`config.mk`:
```
export PLATFORM = ihp-sg13g2
export DESIGN_NAME = opb_region_decoder
export DESIGN_NICKNAME = d
export VERILOG_FILES = /design/src/rtl/opb_dec_pkg.sv /design/src/rtl/opb_region_match.sv /design/src/rtl/opb_region_decoder.sv
export SDC_FILE = /design/constraint.sdc
export NUM_CORES = 1
export LEC_CHECK = 0
export ABC_AREA = 1
export CAP_MARGIN = 0
export CORE_ASPECT_RATIO = 0.7
export CORE_MARGIN = 20
export CORE_UTILIZATION = 45
export CTS_BUF_LIST = sg13g2_buf_4 sg13g2_buf_8
export DETAILED_ROUTE_END_ITERATION = 7
export DONT_BUFFER_PORTS = 1
export GPL_TIMING_DRIVEN = 0
export HOLD_SLACK_MARGIN = 0.1
export PLACE_DENSITY_LB_ADDON = 0.08
export RECOVER_POWER = 100
export SYNTH_ARGS = -nofsm -noshare
export SYNTH_HDL_FRONTEND = slang
export SYNTH_SLANG_ARGS = --single-unit
```
`constraint.sdc`:
```
create_clock -name CLK -period 2.5 [get_ports CLK]
set_clock_uncertainty 0.2 [all_clocks]
set_input_delay 0.25 -clock CLK [delete_from_list [all_inputs] [get_ports CLK]]
set_output_delay 0.25 -clock CLK [all_outputs]
set_load 0.02 [all_outputs]
```
`src/rtl/opb_dec_pkg.sv`:
```
// ---------------------------------------------------------------------------
// opb_dec_pkg
// Shared definitions for the OPB region decoder:
//   - state_t      : transfer FSM state encoding
//   - TIMER_W      : width of the wait/timeout timer (covers TIMEOUT up to 255)
//   - ERR_CNT_W    : width of the saturating error counter
//   - MAX_REGIONS  : upper bound on the number of decoded regions
//   - slice_lo()   : low bit of slice idx inside a packed per-region vector
//   - region_onehot(): one-hot select vector for a region index
// ---------------------------------------------------------------------------
package opb_dec_pkg;

    typedef enum logic [2:0] {
        ST_IDLE   = 3'd0,  // waiting for RE or WE
        ST_STROBE = 3'd1,  // single-cycle slave strobe is on the bus
        ST_WAIT   = 3'd2,  // waiting for fixed latency or slave ack
        ST_DONE   = 3'd3,  // OPB_ACK pulse
        ST_ERROR  = 3'd4,  // OPB_ACK + OPB_ERR pulse
        ST_HOLD   = 3'd5   // waiting for the master to drop its request
    } state_t;

    localparam int TIMER_W     = 8;
    localparam int ERR_CNT_W   = 8;
    localparam int MAX_REGIONS = 32;

    // Low bit of slice idx in a vector built from equal-width slices,
    // slice 0 in the least significant position.
    function automatic int slice_lo(input int idx, input int width);
        return idx * width;
    endfunction

    // One-hot vector with only bit idx set; callers truncate to N_REGIONS.
    function automatic logic [MAX_REGIONS-1:0] region_onehot(input int idx);
        return MAX_REGIONS'(1) << idx;
    endfunction

endpackage : opb_dec_pkg

```
`src/rtl/opb_region_match.sv`:
```
// ---------------------------------------------------------------------------
// opb_region_match
// Combinational hit test for one address region: base <= addr < base+size.
// The comparison is done one bit wider than the address so that a region
// ending at the top of the address space does not wrap. A size of zero
// disables the region.
//
// Ports:
//   addr  in  ADDR_W  byte address under test
//   base  in  ADDR_W  first byte address of the region
//   size  in  ADDR_W  region length in bytes (0 = disabled)
//   hit   out 1       addr falls inside the region
// ---------------------------------------------------------------------------
module opb_region_match #(
    parameter int ADDR_W = 32
) (
    input  logic [ADDR_W-1:0] addr,
    input  logic [ADDR_W-1:0] base,
    input  logic [ADDR_W-1:0] size,
    output logic              hit
);

    logic [ADDR_W:0] addr_x;
    logic [ADDR_W:0] lo_x;
    logic [ADDR_W:0] hi_x;

    assign addr_x = {1'b0, addr};
    assign lo_x   = {1'b0, base};
    assign hi_x   = {1'b0, base} + {1'b0, size};

    assign hit = (size != '0) && (addr_x >= lo_x) && (addr_x < hi_x);

endmodule : opb_region_match

```
`src/rtl/opb_region_decoder.sv`:
```
// ---------------------------------------------------------------------------
// opb_region_decoder
// Registered OPB address decoder with N table-driven regions. A request is
// captured in IDLE, the matching slave gets a one-cycle RE/WE strobe, and the
// transfer completes either after a fixed latency or on the slave's ack.
// Unmapped addresses, RE+WE collisions and ack timeouts end in an error
// pulse, latch the offending address and bump a saturating error counter.
//
// Ports:
//   CLK        in   1                 system clock
//   RST_N      in   1                 asynchronous active-low reset
//   OPB_ADDR   in   ADDR_W            byte address, stable while RE/WE high
//   OPB_RE     in   1                 read request, held until OPB_ACK
//   OPB_WE     in   1                 write request, held until OPB_ACK
//   OPB_DO     out  DATA_W            registered read data, valid with OPB_ACK
//   OPB_ACK    out  1                 one-cycle transfer-complete pulse
//   OPB_ERR    out  1                 one-cycle error pulse, with OPB_ACK
//   SLV_RE     out  N_REGIONS         one-hot read strobe, one cycle
//   SLV_WE     out  N_REGIONS         one-hot write strobe, one cycle
//   SLV_ACK    in   N_REGIONS         slave completion (ACK_EN regions only)
//   SLV_RDATA  in   N_REGIONS*DATA_W  packed slave read data, slice i = region i
//   ERR_ADDR   out  ADDR_W            address of the most recent error
//   ERR_CNT    out  8                 saturating error counter
// ---------------------------------------------------------------------------
module opb_region_decoder
    import opb_dec_pkg::*;
#(
    parameter int                          N_REGIONS   = 4,
    parameter int                          ADDR_W      = 32,
    parameter int                          DATA_W      = 32,
    parameter logic [N_REGIONS*ADDR_W-1:0] REGION_BASE = {32'h40, 32'h20, 32'h10, 32'h0},
    parameter logic [N_REGIONS*ADDR_W-1:0] REGION_SIZE = {32'h38, 32'h14, 32'h10, 32'h4},
    parameter logic [N_REGIONS-1:0]        ACK_EN      = 4'b0000,
    parameter int                          FIXED_LAT   = 1,
    parameter int                          TIMEOUT     = 255
) (
    input  logic                          CLK,
    input  logic                          RST_N,
    input  logic [ADDR_W-1:0]             OPB_ADDR,
    input  logic                          OPB_RE,
    input  logic                          OPB_WE,
    output logic [DATA_W-1:0]             OPB_DO,
    output logic                          OPB_ACK,
    output logic                          OPB_ERR,
    output logic [N_REGIONS-1:0]          SLV_RE,
    output logic [N_REGIONS-1:0]          SLV_WE,
    input  logic [N_REGIONS-1:0]          SLV_ACK,
    input  logic [N_REGIONS*DATA_W-1:0]   SLV_RDATA,
    output logic [ADDR_W-1:0]             ERR_ADDR,
    output logic [ERR_CNT_W-1:0]          ERR_CNT
);

    localparam int IDX_W = (N_REGIONS > 1) ? $clog2(N_REGIONS) : 1;

    localparam logic [TIMER_W-1:0]   FIXED_LAST   = TIMER_W'(FIXED_LAT - 1);
    localparam logic [TIMER_W-1:0]   TIMEOUT_LAST = TIMER_W'(TIMEOUT - 1);
    localparam logic [ERR_CNT_W-1:0] ERR_CNT_MAX  = '1;

    // -----------------------------------------------------------------------
    // Region match and priority encode (lowest index wins on overlap)
    // -----------------------------------------------------------------------
    logic [N_REGIONS-1:0] hit_vec;

    for (genvar gi = 0; gi < N_REGIONS; gi++) begin : g_match
        opb_region_match #(
            .ADDR_W (ADDR_W)
        ) u_match (
            .addr (OPB_ADDR),
            .base (REGION_BASE[slice_lo(gi, ADDR_W) +: ADDR_W]),
            .size (REGION_SIZE[slice_lo(gi, ADDR_W) +: ADDR_W]),
            .hit  (hit_vec[gi])
        );
    end

    logic [IDX_W-1:0] hit_idx;
    logic             any_hit;

    // NOTE: every signal assigned in always_comb gets a default first, so no
    // path leaves it unassigned and no latch is inferred.
    always_comb begin
        hit_idx = '0;
        any_hit = 1'b0;
        // Scan from the top so the lowest matching index is the last written.
        for (int i = N_REGIONS - 1; i >= 0; i--) begin
            if (hit_vec[i]) begin
                hit_idx = IDX_W'(i);
                any_hit = 1'b1;
            end
        end
    end

    // -----------------------------------------------------------------------
    // Registered transfer context
    // -----------------------------------------------------------------------
    state_t               state;
    logic [ADDR_W-1:0]    addr_q;
    logic                 rd_q;
    logic [IDX_W-1:0]     idx_q;
    logic [TIMER_W-1:0]   timer;

    // Per-transfer view of the selected slave, always from the registered
    // index so address changes mid-transfer cannot redirect it.
    logic                 sel_ack_en;
    logic                 sel_ack;
    logic [DATA_W-1:0]    sel_rdata;

    assign sel_ack_en = ACK_EN[idx_q];
    assign sel_ack    = SLV_ACK[idx_q];
    assign sel_rdata  = SLV_RDATA[slice_lo(int'(idx_q), DATA_W) +: DATA_W];

    // -----------------------------------------------------------------------
    // Transition conditions
    // -----------------------------------------------------------------------
    logic              req;
    logic              idle_err;
    logic              wait_done;
    logic              wait_err;
    logic              enter_err;
    logic              err_rd;
    logic [ADDR_W-1:0] err_addr_src;

    assign req       = OPB_RE | OPB_WE;
    assign idle_err  = (state == ST_IDLE) && req && ((OPB_RE && OPB_WE) || !any_hit);
    // An ack arriving in the same cycle the timer expires still wins.
    assign wait_done = (state == ST_WAIT) &&
                       (sel_ack_en ? sel_ack : (timer == FIXED_LAST));
    assign wait_err  = (state == ST_WAIT) && sel_ack_en && !sel_ack &&
                       (timer == TIMEOUT_LAST);
    assign enter_err = idle_err | wait_err;

    // An IDLE error has not been captured yet, so take the live request.
    assign err_rd       = (state == ST_IDLE) ? OPB_RE   : rd_q;
    assign err_addr_src = (state == ST_IDLE) ? OPB_ADDR : addr_q;

    // -----------------------------------------------------------------------
    // FSM with registered outputs
    // -----------------------------------------------------------------------
    // NOTE: sequential state uses non-blocking assignments only, so every
    // register samples the pre-edge value of every other register.
    always_ff @(posedge CLK or negedge RST_N) begin
        if (!RST_N) begin
            state    <= ST_IDLE;
            addr_q   <= '0;
            rd_q     <= 1'b0;
            idx_q    <= '0;
            timer    <= '0;
            OPB_DO   <= '0;
            OPB_ACK  <= 1'b0;
            OPB_ERR  <= 1'b0;
            SLV_RE   <= '0;
            SLV_WE   <= '0;
            ERR_ADDR <= '0;
            ERR_CNT  <= '0;
        end else begin
            // Strobes and acks are single-cycle pulses by default.
            SLV_RE  <= '0;
            SLV_WE  <= '0;
            OPB_ACK <= 1'b0;
            OPB_ERR <= 1'b0;

            if (enter_err) begin
                OPB_ACK  <= 1'b1;
                OPB_ERR  <= 1'b1;
                ERR_ADDR <= err_addr_src;
                if (ERR_CNT != ERR_CNT_MAX) begin
                    ERR_CNT <= ERR_CNT + 1'b1;
                end
                if (err_rd) begin
                    OPB_DO <= '0;
                end
            end

            if (wait_done) begin
                OPB_ACK <= 1'b1;
                // Writes leave the last read data on the bus.
                if (rd_q) begin
                    OPB_DO <= sel_rdata;
                end
            end

            case (state)
                ST_IDLE: begin
                    if (req) begin
                        addr_q <= OPB_ADDR;
                        rd_q   <= OPB_RE;
                        idx_q  <= hit_idx;
                        if (idle_err) begin
                            state <= ST_ERROR;
                        end else begin
                            state <= ST_STROBE;
                            if (OPB_RE) begin
                                SLV_RE <= N_REGIONS'(region_onehot(int'(hit_idx)));
                            end else begin
                                SLV_WE <= N_REGIONS'(region_onehot(int'(hit_idx)));
                            end
                        end
                    end
                end

                ST_STROBE: begin
                    timer <= '0;
                    state <= ST_WAIT;
                end

                ST_WAIT: begin
                    timer <= timer + 1'b1;
                    if (wait_done) begin
                        state <= ST_DONE;
                    end else if (wait_err) begin
                        state <= ST_ERROR;
                    end
                end

                ST_DONE:  state <= ST_HOLD;
                ST_ERROR: state <= ST_HOLD;

                ST_HOLD: begin
                    if (!OPB_RE && !OPB_WE) begin
                        state <= ST_IDLE;
                    end
                end

                default: state <= ST_IDLE;
            endcase
        end
    end

endmodule : opb_region_decoder

```
After elaboration in Yosys (flattened, before gate mapping)
Index checks and enable logic that the tools add are counted.
Storage, ports and cells
  bits in registers: 128
  bits of input ports: 168
  word-level logic and storage cells: 97
Cells by class
  $add $sub $neg: 2
  order comparisons: 9
  equal/unequal tests: 10
  shift-type cells: 2
  mux-type cells: 36
  bitwise logic cells: 2
  reduce and logical (&&, ||, !) cells: 24
Operators by type and width (count)
  2-to-1 mux 32 bit: 5
  variable part select 128 x 8 -> 32 bit: 1
  less-than comparator 32 x 6 -> 1 bit (second input constant): 2
  greater-or-equal comparator 32 x 1 -> 1 bit (second input constant): 1
  greater-or-equal comparator 32 x 5 -> 1 bit (second input constant): 1
  greater-or-equal comparator 32 x 6 -> 1 bit (second input constant): 1
  greater-or-equal comparator 32 x 7 -> 1 bit (second input constant): 1
  less-than comparator 32 x 3 -> 1 bit (second input constant): 1
  less-than comparator 32 x 7 -> 1 bit (second input constant): 1
  2-to-1 mux 4 bit: 8
  adder 8 x 1 -> 8 bit (second input constant): 2
  one-hot mux 8 bit (2 select lines): 1
  2-to-1 mux 3 bit: 5
  one-hot mux 3 bit (5 select lines): 1
  logical AND 1 bit: 12
  2-to-1 mux 1 bit: 10
  equality test 8 bit (second input constant): 1
  zero test 8 bit: 1
  2-to-1 mux 2 bit: 4
  inequality test 8 bit (second input constant): 1
  equality test 3 x 2 -> 1 bit (second input constant): 2
  equality test 3 bit (second input constant): 2
  binary-select mux 1 bit (select 2 bit): 2
  zero test 1 bit: 4
  other kinds (12): 15

Depth between registers and ports, before layout
Gate-level depths: netlist of run 1.
  depth in word-level cells: 13
  mapped depth: 13

By module
From an unflattened synthesis of run 1, not the netlist that was laid out.
Second synthesis, totals
  cells, all modules: 3077
  area total of the unflattened synthesis: 30555.9 sq um
By module, submodules not included
  opb_region_match: times used 4, cells an instance 556, area an instance 4597.1 sq um, sequential area each 0.0 sq um
  opb_region_decoder: times used 1, cells an instance 853, area an instance 12167.4 sq um, sequential area each 6270.6 sq um

Least setup slack after synthesis of run 1
Ideal clock, no wire load.
  path kind: in2reg
  start point: input OPB_ADDR[3]
  end point: register OPB_DO[10]
  data arrival time: 1174 ps
  data required time: 2181 ps
  setup slack: 1007 ps
  stages: 10
  buffers on the path: 1
  cell sequence: inv_2 -> nor3_2 -> a21oi_2 -> o21ai_1 -> nand3_1 -> a21oi_2 -> nand2_2 -> buf_8 -> nand2_1 -> nand2_1
On the way
  word-level cells in the longest chain between the ends: 13
  elaborated cells on any way between the ends: 23
Ends and longest elaborated chain
  start: declaration: line opb_region_decoder.sv:39  | input logic [ADDR_W-1:0] OPB_ADDR,
  greater-or-equal comparator 32 x 7 -> 1 bit / less-than comparator 32 x 7 -> 1 bit (equally long branches): line opb_region_match.sv:31  | assign hit = (size != '0) && (addr_x >= lo_x) && (addr_x < hi_x);
  logical AND 1 bit: line opb_region_match.sv:31
  2-to-1 mux 1 bit (3 in a row): line opb_region_decoder.sv:85  | if (hit_vec[i]) begin
  2-to-1 mux 1 bit (*): line opb_region_decoder.sv:85
  zero test 1 bit (*): line opb_region_decoder.sv:123  | assign idle_err = (state == ST_IDLE) && req && ((OPB_RE && OPB_WE) || !any_hit);
  logical OR 1 bit (*): line opb_region_decoder.sv:123
  logical AND 1 bit (*): line opb_region_decoder.sv:123
  bitwise OR 1 bit (*): line opb_region_decoder.sv:129  | assign enter_err = idle_err | wait_err;
  2-to-1 mux 32 bit (*): line opb_region_decoder.sv:161  | if (enter_err) begin
  2-to-1 mux 32 bit: line opb_region_decoder.sv:176  | if (rd_q) begin
  2-to-1 mux 32 bit (*): line opb_region_decoder.sv:173  | if (wait_done) begin
  end signal: assignment: line opb_region_decoder.sv:177  | OPB_DO <= sel_rdata;
  end: declaration: line opb_region_decoder.sv:42  | output logic [DATA_W-1:0] OPB_DO,
Every way passes the cells marked *; elsewhere a longest branch is shown, timed or not.
A chain may end at the register's enable or synchronous reset.

Final worst setup path of run 1
  start point: register idx_q[0]
  end point: register OPB_DO[7]
On the way
  word-level cells in the longest chain between the ends: 9
  elaborated cells on any way between the ends: 15
Ends and longest elaborated chain
  start: declaration: line opb_region_decoder.sv:98  | logic [IDX_W-1:0] idx_q;
  start signal: assignment: line opb_region_decoder.sv:186  | idx_q <= hit_idx;
  parallel branches: the longest is 8 deep, another holds variable part select 128 x 8 -> 32 bit
  2-to-1 mux 32 bit (*): line opb_region_decoder.sv:173
Every way passes the cells marked *. The select of a mux whose other input is x is not followed.

==> results of run 1 <==
routing by layer:
| layer | global-route usage [%] | share of wire (%) | wire length [microns] |
|---|---|---|---|
| Metal2 | 22.9 | 48 | 13800 |
| Metal3 | 18.2 | 49 | 14300 |
| Metal4 | 0.118 | 3.1 | 887 |
| Metal5 | 0 | 0 | 0 |
cell type report:
| type | instances | area [sq um] |
|---|---|---|
| fillers | 1193 | 9090 |
| flip-flops and latches | 103 | 5050 |
| multi-input cells | 527 | 4390 |
| repair buffers | 146 | 2050 |
| inverters | 86 | 470 |
| clock buffers | 17 | 401 |
| plain buffers | 46 | 336 |
| clock inverters | 9 | 49.0 |
cell usage in the layout (no fill, tap or decap), types with 2 or more instances in the layout:
cell,netlist,final
a21oi_1,52,53
a22oi_1,2,2
buf_1,34,85
buf_8,3,17
dfrbpq_1,103,103
dlygate4sd3_1,0,105
inv_1,84,94
nand2_1,176,177
nand2_2,3,2
nand2b_1,4,4
nand3_1,15,15
nor2_1,72,72
nor2b_1,37,37
nor3_1,10,10
o21ai_1,144,144
xnor2_1,3,3
xor2_1,3,3
stage by stage:
stage	instance area, sq um	setup slack, ns	hold slack (ns)	util [%]	instances
3_3_place_gp	10300	0.705	0.0783	47.3	762
4_1_cts	12700	0.337	-0.0538	58.4	929
3_5_place_dp	10600	0.489	0.0782	48.5	799
5_1_grt	12700	0.0951	0.126	58.4	934
6_report	12700	0.308	0.101	58.4	934
2_1_floorplan	10300	1.01	0.0601	-	762
logic make-up (layout without fill, tap and decap cells):
kind of cell | count (synthesis) | count (layout) | synth area share, %
AND/OR/NAND/NOR | 320 | 320 | 23.9
flip-flops | 103 | 103 | 48.9
buffers and inverters | 132 | 304 | 8.49
AO/OA/AOI/OAI | 201 | 201 | 17.8
XOR/XNOR | 6 | 6 | 0.844
power groups by stage:
stage               logic [uW]  clock network, uW  registers (uW)
finish                    2380                930            3640
global route              2650               1000            3700
CTS                       2320                945            3660
detailed placement        1830                  0            3680
global placement          1640                  0            3670
floorplan                 1290                  0            3510
sequential cells by signal, indices dropped and copies added, names as in the netlist:
| name | count |
|---|---|
| ERR_ADDR | 32 |
| ERR_CNT | 8 |
| OPB_ACK | 1 |
| OPB_DO | 32 |
| OPB_ERR | 1 |
| SLV_RE | 4 |
| SLV_WE | 4 |
| addr_q | 7 |
| idx_q | 2 |
| rd_q | 1 |
| state | 3 |
| timer | 8 |
worst max path at each step:
stage	startpoint	to	slack, ns	cells past startpoint
after global routing	OPB_ADDR[15]	ERR_ADDR[8]	0.1	13
final	idx_q[0]	OPB_DO[7]	0.31	11
after CTS	idx_q[0]	OPB_DO[7]	0.34	11
after global placement	OPB_ADDR[25]	ERR_ADDR[19]	0.71	12
after floorplan	OPB_ADDR[3]	OPB_DO[10]	1.01	10
after detailed placement	OPB_ADDR[25]	ERR_ADDR[6]	0.49	13
critical path: cells and delay by family, from the launching register on:
kind	cells	cell delay, ns
AO/OA/AOI/OAI	2	0.19
buffers and inverters	7	1.41
flip-flops	1	0.16
AND/OR/NAND/NOR	2	0.11
==> impl_summary.log, run 1 <==
[metrics] outcome: finished, violations left
[metrics] violated checks: capacitance limit, fanout limit
[metrics] area of the die: 0.0368 sq mm
[metrics] root buffer cell: buf_8
[metrics] share of total power in sequential cells: 52.4%
[metrics] final antenna-violating net count: 0
[metrics] leading cell types by count after synthesis: nand2_1 (176), o21ai_1 (144), dfrbpq_1 (103), inv_1 (84), nor2_1 (72)
[metrics] transition at the pin with the smallest max-transition slack: 1.24 ns
[metrics] routability cong.: 0.578
[metrics] cell chain of the critical path: buf_1 > inv_1 > buf_1 > buf_1 > buf_1 > buf_1 > o21ai_1 > o21ai_1 > dlygate4sd3_1 > nand2_1 > nand2_1
[metrics] largest stage delay on the critical path: 0.40 ns
[metrics] Seq/Total Area, Yosys: 48.9%
[metrics] total global routing overflow: 0
[metrics] H-tree level count: 4
[metrics] CTS tree: built
[metrics] die outline height: 167 microns
[metrics] worst flop-to-flop path startpoint: idx_q[0]
[metrics] number of buffers added by the clock tree synthesis step: 17
[metrics] R2R Setup Slk: 0.31 ns
[metrics] latest clock arrival within the worst-skew pair: 0.23 ns
[metrics] VDD IR-drop max: 10700 uV
[metrics] post-CTS repair timing setup buffer count: 0
[metrics] WL final: 29000 microns
[metrics] number of antenna violations at the first check in global routing: 0
[metrics] total chip power: 6950 uW
[metrics] Post-Synthesis Net Count: 930
[metrics] number of tap cells inserted: 0
[metrics] Power Dens Cells: 545 mW/mm^2
[metrics] number of hold buffers added after cts: 104
[metrics] count of boundary I/O pins: 250
[metrics] count leader, synth: nand2_1
[metrics] reg2reg path depth: 11
[metrics] effective utilization at floorplan: 47.3%
[metrics] cells after synthesis: 762
[metrics] antenna diode count: 0
[metrics] combinational group share of total power: 34.2%
[metrics] switching share of power: 32.8%
[metrics] setup repair after global routing missed its margin: no
[metrics] crit start category: flop
[metrics] synthesized flop and latch total: 103
[metrics] number of cells on the worst hold path: 2
[metrics] Die Span X: 221 microns
[metrics] Tcrit/Tclk final: 87.7%
[metrics] fraction of post-synthesis cell area in the top cell type by area: 48.9%
[metrics] core region area: 0.0218 sq mm
[metrics] startpoint of the lowest-slack hold path: addr_q[4]
[metrics] Setup-failing EPs final: 0
[metrics] kind of critical path: reg -> reg
[metrics] capture instance of the worst register-to-register path: OPB_DO[7]
[metrics] most area-hungry cell type in the Yosys netlist: dfrbpq_1
[metrics] pins over their fanout limit: 3
[metrics] drt via density: 6.02
[metrics] CP max FO: 8
[metrics] crit path time final: 2.19 ns
[metrics] WL/cell: 31.1 microns
[metrics] clock share of power: 13.4%
[metrics] Crit path top cell by count: buf_1
[metrics] count of warnings emitted by yosys: 1
[metrics] I/O Buffers: 0
[metrics] dominant register cell in the synthesized netlist: dfrbpq_1
[metrics] standard cell with the maximum stage delay on the critical path: dlygate4sd3_1
[metrics] cell-internal power: 4670 uW
[metrics] Post-Synthesis Cell Area: 0.0103 sq mm
[metrics] maximum clock frequency: 456 MHz
[metrics] detailed-routing iteration count for the pre-antenna-repair pass: 4
[metrics] total global-route track usage: 10.2%
[metrics] sinks on the clock net: 103
[metrics] Post-DP HPWL: 22300 microns
[metrics] maximum number of pins on one net before global-route repair: 104
[metrics] Hold/Removal Path Class: reg -> reg
[metrics] vias in the first global route: 5812
[metrics] share of layout cells above drive strength 1: 2.57%
[metrics] relative area change from synthesis to final layout: 23.4%
[metrics] number of vias in the routed layout: 5626
[metrics] WP data arrival: 2.10 ns
[metrics] Rel. slew slack: 50.5%
[metrics] Layout Nets: 1095
[metrics] library cells used by synthesis: 24
[metrics] post-cts repair resize count: 0
[metrics] Rows: 32
[metrics] type of destination of the critical path: flop
[metrics] total DRC errors in the routed layout: 0
[metrics] worst path required time: 2.41 ns
[metrics] first-pass GRT wire length: 42600 microns
[metrics] mean cell area of the mapped netlist: 13.5 sq um
[metrics] max-cap viol count: 1
[metrics] leakage power of the design: 0.647 uW
[metrics] clk slew on worst S/H paths: 0.03 ns
[metrics] DR iter-0 viols: 228
[metrics] Switching Power: 2280 uW
[metrics] Final Slew Violations: 0
[metrics] setup TNS: 0 ns
[metrics] cell types with the largest area share after synthesis: dfrbpq_1 (49%), o21ai_1 (13%), nand2_1 (12%)
[metrics] deepest clock path buffer count: 2
[metrics] endpoint with the worst hold slack: addr_q[4]
[metrics] final hold violations: 0
Power figures use the tool's default switching activity.
==> inputs of run 2 (changes only) <==
CORE_UTILIZATION = 66   (was 45)
REMOVE_ABC_BUFFERS = 1   (was not set)
SYNTH_HIERARCHICAL = 1   (was not set)
==> run 2 against run 1 <==
The run ends with DRC, capacitance limit, fanout limit, setup timing unresolved. Wire length grew to 5.0 times the previous value. Worst setup slack worse by 1.3 ns. Design area grew to 3.3 times the previous value. Die area is 77% higher. Clock-buffer cell count is 32 higher. Via count grew to 5.3 times the previous value. Maximum frequency is 37% lower. Critical path type is now in -> reg.
==> impl_summary.log, run 2 <==
[metrics] outcome: finished, violations left
[metrics] number of tap cells inserted: 0 (unchanged)
[metrics] wire length on Metal4: 44500 microns (+4900%)
[metrics] DR iter-0 viols: 5723 (+2400%)
[metrics] final hold violations: 0 (unchanged)
[metrics] reg2reg path depth: 14 (+3)
[metrics] critical path buffer and inverter count: 5 (-2)
[metrics] number of antenna violations at the first check in global routing: 1 (+1)
[metrics] die outline height: 220 microns (+32%)
[metrics] worst path required time: 2.48 ns (+0.07 ns)
[metrics] CP Capture Point: OPB_DO[9]
[metrics] vias in the first global route: 23200 (+300%)
[metrics] latest clock arrival within the worst-skew pair: 0.33 ns (+0.10 ns)
[metrics] Seq/Total Area, Yosys: 20.5% (-28 points)
[metrics] Layout Nets: 4311 (+290%)
[metrics] drt via density: 7.24 (+20%)
[metrics] Critical Path Source: OPB_ADDR[5]
[metrics] Rel. slew slack: 27.7% (-23 points)
[metrics] synthesized flop and latch total: 128 (+24%)
[metrics] maximum number of pins on one net before global-route repair: 129 (+24%)
[metrics] first-pass GRT wire length: 169000 microns (+300%)
[metrics] number of placed cells counting well taps: 3934 (+390%)
[metrics] I/O Buffers: 0 (unchanged)
[metrics] effective utilization at floorplan: 68.4% (+21 points)
[metrics] violated checks: DRC, capacitance limit, fanout limit, setup timing
[metrics] WL/cell: 35.0 microns (+13%)
[metrics] non-filler cells, final: 4142 (+340%)
[metrics] number of vias in the routed layout: 30000 (+430%)
[metrics] H-tree level count: 5 (+1)
[metrics] dominant register cell in the synthesized netlist: dfrbpq_1
[metrics] final cell utilization of the core: 92.9% (+35 points)
[metrics] transition at the pin with the smallest max-transition slack: 1.81 ns (+0.572 ns)
[metrics] detailed-routing iteration count for the pre-antenna-repair pass: 8 (+4)
[metrics] Post-DP HPWL: 61000 microns (+170%)
[metrics] R2R Setup Slk: -0.47 ns (-0.78 ns)
[metrics] cells after synthesis: 3077 (+300%)
[metrics] total global routing overflow: 0 (unchanged)
[metrics] WP data arrival: 3.47 ns (+1.37 ns)
[metrics] pins over their fanout limit: 3 (unchanged)
[metrics] Hold/Removal Path Class: reg -> reg
[metrics] share of layout cells above drive strength 1: 10.0% (+7.5 points)
[metrics] crit start category: input pin
[metrics] Stages on worst setup path: 28 (+17)
[metrics] most area-hungry cell type in the Yosys netlist: dfrbpq_1
[metrics] leakage power of the design: 0.625 uW (-3.5%)
[metrics] Post-Synthesis Cell Area: 0.0306 sq mm (+200%)
[metrics] count of warnings emitted by yosys: 7 (+6)
[metrics] kind of critical path: in -> reg
[metrics] Power Dens Cells: 331 mW/mm^2 (-39%)
[metrics] Final Slew Violations: 0 (unchanged)
[metrics] area of the die: 0.0654 sq mm (+77%)
[metrics] VDD IR-drop max: 10600 uV (-1.2%)
[metrics] mean cell area of the mapped netlist: 9.93 sq um (-27%)
[metrics] commonest cells after routing, fill and taps aside: tielo (796), nand2_1 (554), inv_1 (485)
[metrics] type of destination of the critical path: flop
[metrics] Tcrit/Tclk final: 140% (+52 points)
[metrics] capture instance of the worst register-to-register path: OPB_DO[24]
[metrics] sinks on the clock net: 128 (+24%)
[metrics] number of buffers added by the clock tree synthesis step: 49 (+32)
[metrics] area used by multi-input combinational logic: 0.0215 sq mm (+390%)
[metrics] Metal2 layer wirelength in the final routing: 48900 microns (+250%)
[metrics] setup repair after global routing missed its margin: yes
[metrics] CP max FO: 8 (unchanged)
[metrics] Die Span X: 297 microns (+34%)
[metrics] largest stage delay on the critical path: 0.22 ns (-0.18 ns)
[metrics] cell family with the largest share of critical-path delay: compound AO/OA/AOI/OAI gates
[metrics] core region area: 0.0447 sq mm (+100%)
[metrics] final setup margin: -0.995 ns (-1.30 ns)
[metrics] crit path time final: 3.49 ns (+1.30 ns)
[metrics] leading cell types by count after synthesis: nand2_1 (618), inv_1 (490), nor2_1 (422), o21ai_1 (285), a21oi_1 (252)
[metrics] WL final: 145000 microns (+400%)
[metrics] total DRC errors in the routed layout: 5 (+5)
[metrics] largest registers ranked by flip-flop count: ERR_ADDR: 32 flops, OPB_DO: 32 flops, addr_q: 32 flops
[metrics] maximum clock frequency: 286 MHz (-37%)
[metrics] total global-route track usage: 22.2% (+12 points)
[metrics] routability cong.: 0.655 (+13%)
[metrics] root buffer cell: buf_8
[metrics] fraction of post-synthesis cell area in the top cell type by area: 20.5% (-28 points)
[metrics] area taken by flip-flops and latches: 0.00627 sq mm (+24%)
[metrics] library cells used by synthesis: 35 (+46%)
[metrics] final antenna-violating net count: 0 (unchanged)
[metrics] relative area change from synthesis to final layout: 35.8%
[metrics] count leader, synth: nand2_1
[metrics] Metal3 routed wirelength: 45700 microns (+220%)
[metrics] Rows: 46 (+44%)
[metrics] Setup-failing EPs final: 93 (+93)
[metrics] standard cell with the maximum stage delay on the critical path: o21ai_1
[metrics] Crit path top cell by count: o21ai_1
[metrics] deepest clock path buffer count: 3 (+1)
[metrics] minimum hold slack: 0.128 ns (+0.0272 ns)
[metrics] max-cap viol count: 1 (unchanged)
[metrics] most common cell after layout, fill and taps aside: tielo
[metrics] cell types with the largest area share after synthesis: dfrbpq_1 (21%), nand2_1 (15%), nor2_1 (10%)
[metrics] CTS tree: built
[metrics] Filler Cells Inserted: 950 (-20%)
[metrics] worst flop-to-flop path startpoint: state[0]
[metrics] count of boundary I/O pins: 250 (unchanged)
[metrics] clk slew on worst S/H paths: 0.03 ns (about the same)
-- run 2: changes by cell type after synthesis, sizes merged, moves of 141 or more --
cell   before  now
a21oi      54  268
nand2     179  777
o21ai     144  285
nor2       72  427
inv        86  498
nand3      15  187
-- run 2: through the flow --
step	setup TNS [ns]	setup WS [ns]	area, sq um	power [uW]
6_report	-68.88	-0.995	41500	13700
2_1_floorplan	-142.89	-1.93	36000	7120
3_5_place_dp	-80.47	-1.35	36700	8040
5_1_grt	-66.62	-0.957	41500	13700
3_3_place_gp	-306.22	-3.67	36000	7720
4_1_cts	-23.05	-0.374	40500	11200
-- run 2: worst register-to-register path: stages, from the launching register on --
cell and delay, ns:
dfrbpq_1 0.25, nor3_1 0.49, buf_1 0.33, nand2_2 0.08, buf_1 0.18, buf_1 0.18, buf_1 0.18, nor2_2 0.19
buf_8 0.13, buf_16 0.07, nand2_2 0.15, buf_8 0.15, buf_1 0.07, nand3_1 0.06, nand2_1 0.11
-- run 2: metal layers --
metal | vias to the layer above | global-route usage (%) | part of all wire (%)
Metal1 | 11200 | - | -
Metal2 | 12500 | 53.6 | 34
Metal3 | 5086 | 26.7 | 32
Metal4 | 1148 | 13.1 | 31
Metal5 | - | 0.0312 | 4.0
-- run 2: worst min-delay path by stage --
stage | cells past startpoint | startpoint | to
finish | 2 | addr_q[17] | addr_q[17]
CTS | 0 | RST_N | OPB_DO[30]
global route | 2 | addr_q[17] | addr_q[17]
floorplan | 2 | addr_q[0] | addr_q[0]
global placement | 2 | addr_q[27] | addr_q[27]
detailed placement | 2 | addr_q[26] | addr_q[26]
-- run 2: cells by family (layout without fill, tap and decap cells) --
| kind of cell | after synthesis | after routing | synth area share (%) |
|---|---|---|---|
| compound gates | 629 | 629 | 19.6 |
| xor+xnor | 76 | 76 | 3.61 |
| buf+inv | 557 | 795 | 10.7 |
| flops | 128 | 128 | 20.5 |
| other cells | 2 | 829 | 0.0475 |
| simple gates | 1685 | 1685 | 45.6 |
-- run 2: report_power, final --
group | total [uW] | switching (uW) | internal (uW)
registers | 4990 | 1060 | 3930
clock network | 2490 | 1050 | 1440
logic | 6240 | 4060 | 2180
total | 13700 | 6170 | 7560
-- run 2: repair_timing --
action	CTS	global route
setup buffers	33	25
resized for setup	88	145
hold endpoints to repair	233	17
setup endpoints to repair	80	87
pin swaps	18	30
hold buffers	120	3
gates cloned	0	0
-- run 2: area by class of cell --
cell class | instances | share of cell area, %
timing repair buffer | 248 | 9.07
sequential | 128 | 15.1
inverter | 498 | 6.65
antenna | 1 | 0.0131
clock buffer | 49 | 2.79
tie | 828 | 14.5
multi-input combinational | 2390 | 51.9
==> inputs of run 3 (changes only) <==
GPL_TIMING_DRIVEN = not set   (was 0)
==> run 3 against run 2 <==
Core utilization increased by 0.13 points. Clock power about the same. Critical endpoint is now ERR_ADDR[22]. The flow finishes with violations (hold timing, fanout limit, setup timing). First-iteration DRC count decreased by 13%. Final cell count increased by 0.27%. Highest routed layer unchanged. Register-to-register slack improved by 0.20 ns. Design area increased by 0.14%. Wire length decreased by 3.0%. Power decreased by 1.0%. Non-clock buffer count increased by 12.
==> impl_summary.log, run 3 (same netlist as run 2, synthesis figures left out) <==
[metrics] outcome: finished, violations left
[metrics] violated checks: hold timing, fanout limit, setup timing
[metrics] number of hold buffers added after cts: 120 (unchanged)
[metrics] total global routing overflow: 0 (unchanged)
[metrics] I/O Buffers: 0 (unchanged)
[metrics] area of placed instances: 0.0369 sq mm (+0.65%)
[metrics] worst setup slack after placement: -0.794 ns (+0.555 ns)
[metrics] vias in the first global route: 24000 (+3.7%)
[metrics] pins over their fanout limit: 1 (-2)
[metrics] antenna diode count: 0 (-1)
[metrics] number of antenna violations at the first check in global routing: 0 (-1)
[metrics] latest clock arrival within the worst-skew pair: 0.32 ns (about the same)
[metrics] DR iter-0 viols: 4959 (-13%)
[metrics] Post-DP HPWL: 62100 microns (+1.7%)
[metrics] kind of critical path: in -> reg
[metrics] WL final: 140000 microns (-3.0%)
[metrics] CP max FO: 7 (-1)
[metrics] count of boundary I/O pins: 250 (unchanged)
[metrics] drt via density: 7.05 (-2.6%)
[metrics] Metal2 layer wirelength in the final routing: 47900 microns (-2.0%)
[metrics] WL/cell: 33.8 microns (-3.3%)
[metrics] maximum clock frequency: 322 MHz (+13%)
[metrics] relative area change from synthesis to final layout: 35.9%
[metrics] final setup margin: -0.603 ns (+0.392 ns)
[metrics] standard cell with the maximum stage delay on the critical path: nor2_2
[metrics] Metal3 routed wirelength: 46500 microns (+1.8%)
[metrics] VDD IR-drop max: 10100 uV (-5.1%)
[metrics] number of buffers added by the clock tree synthesis step: 49 (unchanged)
[metrics] H-tree level count: 5 (unchanged)
[metrics] final hold violations: 128 (+128)
[metrics] setup repair after global routing missed its margin: yes
[metrics] Rel. slew slack: 77.3% (+50 points)
[metrics] WP data arrival: 3.07 ns (-0.40 ns)
[metrics] CTS tree: built
[metrics] Setup-failing EPs final: 85 (-8.6%)
[metrics] worst path required time: 2.47 ns (about the same)
[metrics] wire length on Metal4: 42700 microns (-4.0%)
[metrics] transition at the pin with the smallest max-transition slack: 0.569 ns (-1.24 ns)
[metrics] share of layout cells above drive strength 1: 10.5% (+0.50 points)
[metrics] number of placed cells counting well taps: 3959 (+0.64%)
[metrics] detailed-routing iteration count for the pre-antenna-repair pass: 8 (unchanged)
[metrics] Die Span X: 297 microns (unchanged)
[metrics] total DRC errors in the routed layout: 0 (-5)
[metrics] setup TNS: -38.13 ns (+30.74 ns)
[metrics] number of vias in the routed layout: 29300 (-2.3%)
[metrics] largest stage delay on the critical path: 0.12 ns (-0.10 ns)
[metrics] number of tap cells inserted: 0 (unchanged)
[metrics] most common cell after layout, fill and taps aside: tielo
[metrics] Power Dens Cells: 327 mW/mm^2 (-1.2%)
[metrics] first-pass GRT wire length: 175000 microns (+3.4%)
[metrics] deepest clock path buffer count: 3 (unchanged)
[metrics] largest registers ranked by flip-flop count: ERR_ADDR: 32 flops, OPB_DO: 32 flops, addr_q: 32 flops
[metrics] Hold/Removal Path Class: in -> async
[metrics] Rows: 46 (unchanged)
[metrics] die outline height: 220 microns (unchanged)
[metrics] total global-route track usage: 22.9% (+0.71 points)
[metrics] crit start category: input pin
[metrics] effective utilization at floorplan: 68.4% (unchanged)
[metrics] maximum number of pins on one net before global-route repair: 129 (unchanged)
[metrics] minimum hold slack: -0.142 ns (-0.270 ns)
[metrics] max-cap viol count: 0 (-1)
[metrics] core region area: 0.0447 sq mm (unchanged)
[metrics] non-filler cells, final: 4153 (+0.27%)
[metrics] final antenna-violating net count: 0 (unchanged)
[metrics] clk slew on worst S/H paths: 0.03 ns (about the same)
[metrics] crit path time final: 3.10 ns (-0.392 ns)
[metrics] type of destination of the critical path: flop
[metrics] Crit path top cell by count: nand2_2
[metrics] sinks on the clock net: 128 (unchanged)
[metrics] area of the die: 0.0654 sq mm (unchanged)
[metrics] Tcrit/Tclk final: 124% (-16 points)
[metrics] final design area excluding fillers: 0.0415 sq mm (+0.14%)
[metrics] commonest cells after routing, fill and taps aside: tielo (796), nand2_1 (541), inv_1 (485)
[metrics] leakage power of the design: 0.623 uW (-0.38%)
[metrics] routability cong.: 0.649 (-0.90%)
[metrics] root buffer cell: buf_8
[metrics] Final Slew Violations: 0 (unchanged)
[metrics] Filler Cells Inserted: 935 (-1.6%)
[metrics] Layout Nets: 4323 (+0.28%)
run 3: cell types whose count changed in the layout (fill, tap and decap cells not counted), moves of 3 or more:
cell | before | now
a21oi_1 | 221 | 214
buf_4 | 5 | 1
a21oi_2 | 47 | 54
nand2_2 | 223 | 236
nor2_1 | 397 | 392
buf_2 | 5 | 8
nand2_1 | 554 | 541
nor2_2 | 30 | 35
buf_1 | 85 | 102
run 3: cell type report:
type,count,area (sq um),area share (%)
Clock buffer,49,1160,2.78
Inverter,498,2750,6.62
Multi-Input combinational cell,2390,21600,52.1
Sequential cell,128,6270,15.1
Tie cell,828,6010,14.5
Timing Repair Buffer,260,3730,8.98
run 3: path summary, 6_finish.rpt:
check	start	to	slack [ns]	cells after the start
setup / recovery	OPB_ADDR[2]	ERR_ADDR[22]	-0.60	45
hold / removal	RST_N	OPB_DO[26]	-0.14	0
setup reg to reg	idx_q[0]	OPB_DO[22]	-0.27	11
hold reg to reg	addr_q[27]	addr_q[27]	0.15	2
max in group asynchronous	RST_N	ERR_ADDR[26]	2.10	0
min in group CLK	addr_q[27]	addr_q[27]	0.15	2
run 3: critical path, delay by kind of cell:
kind                   cells  cell delay, ns
buffers and inverters      6            0.49
AND/OR/NAND/NOR           34            1.91
AO/OA/AOI/OAI              5            0.41
run 3: layer usage:
layer / GRT usage [%] / share of wire (%)
Metal2: 54.6 / 34
Metal3: 28.9 / 33
Metal4: 12.3 / 30
Metal5: 0.104 / 2.4
run 3: power by group:
| part | internal (uW) | switching, uW |
|---|---|---|
| Clock | 1440 | 1030 |
| Combinational | 2200 | 3930 |
| Sequential | 3920 | 1060 |
| Total | 7570 | 6010 |
run 3: metrics by stage:
stage | utilization [%] | total power (uW)
after floorplan | - | 7120
after global placement | 82.6 | 7840
after detailed placement | 82.7 | 8050
after CTS | 91.7 | 11400
after global routing | 93.0 | 13600
final | 93.0 | 13600
run 3: what timing repair did:
| item | CTS | global route |
|---|---|---|
| endpoints found under the hold margin | 233 | 128 |
| setup buffers | 16 | 30 |
| endpoints found under the setup margin | 76 | 86 |
| pin swaps | 19 | 28 |
| resized for setup | 120 | 105 |
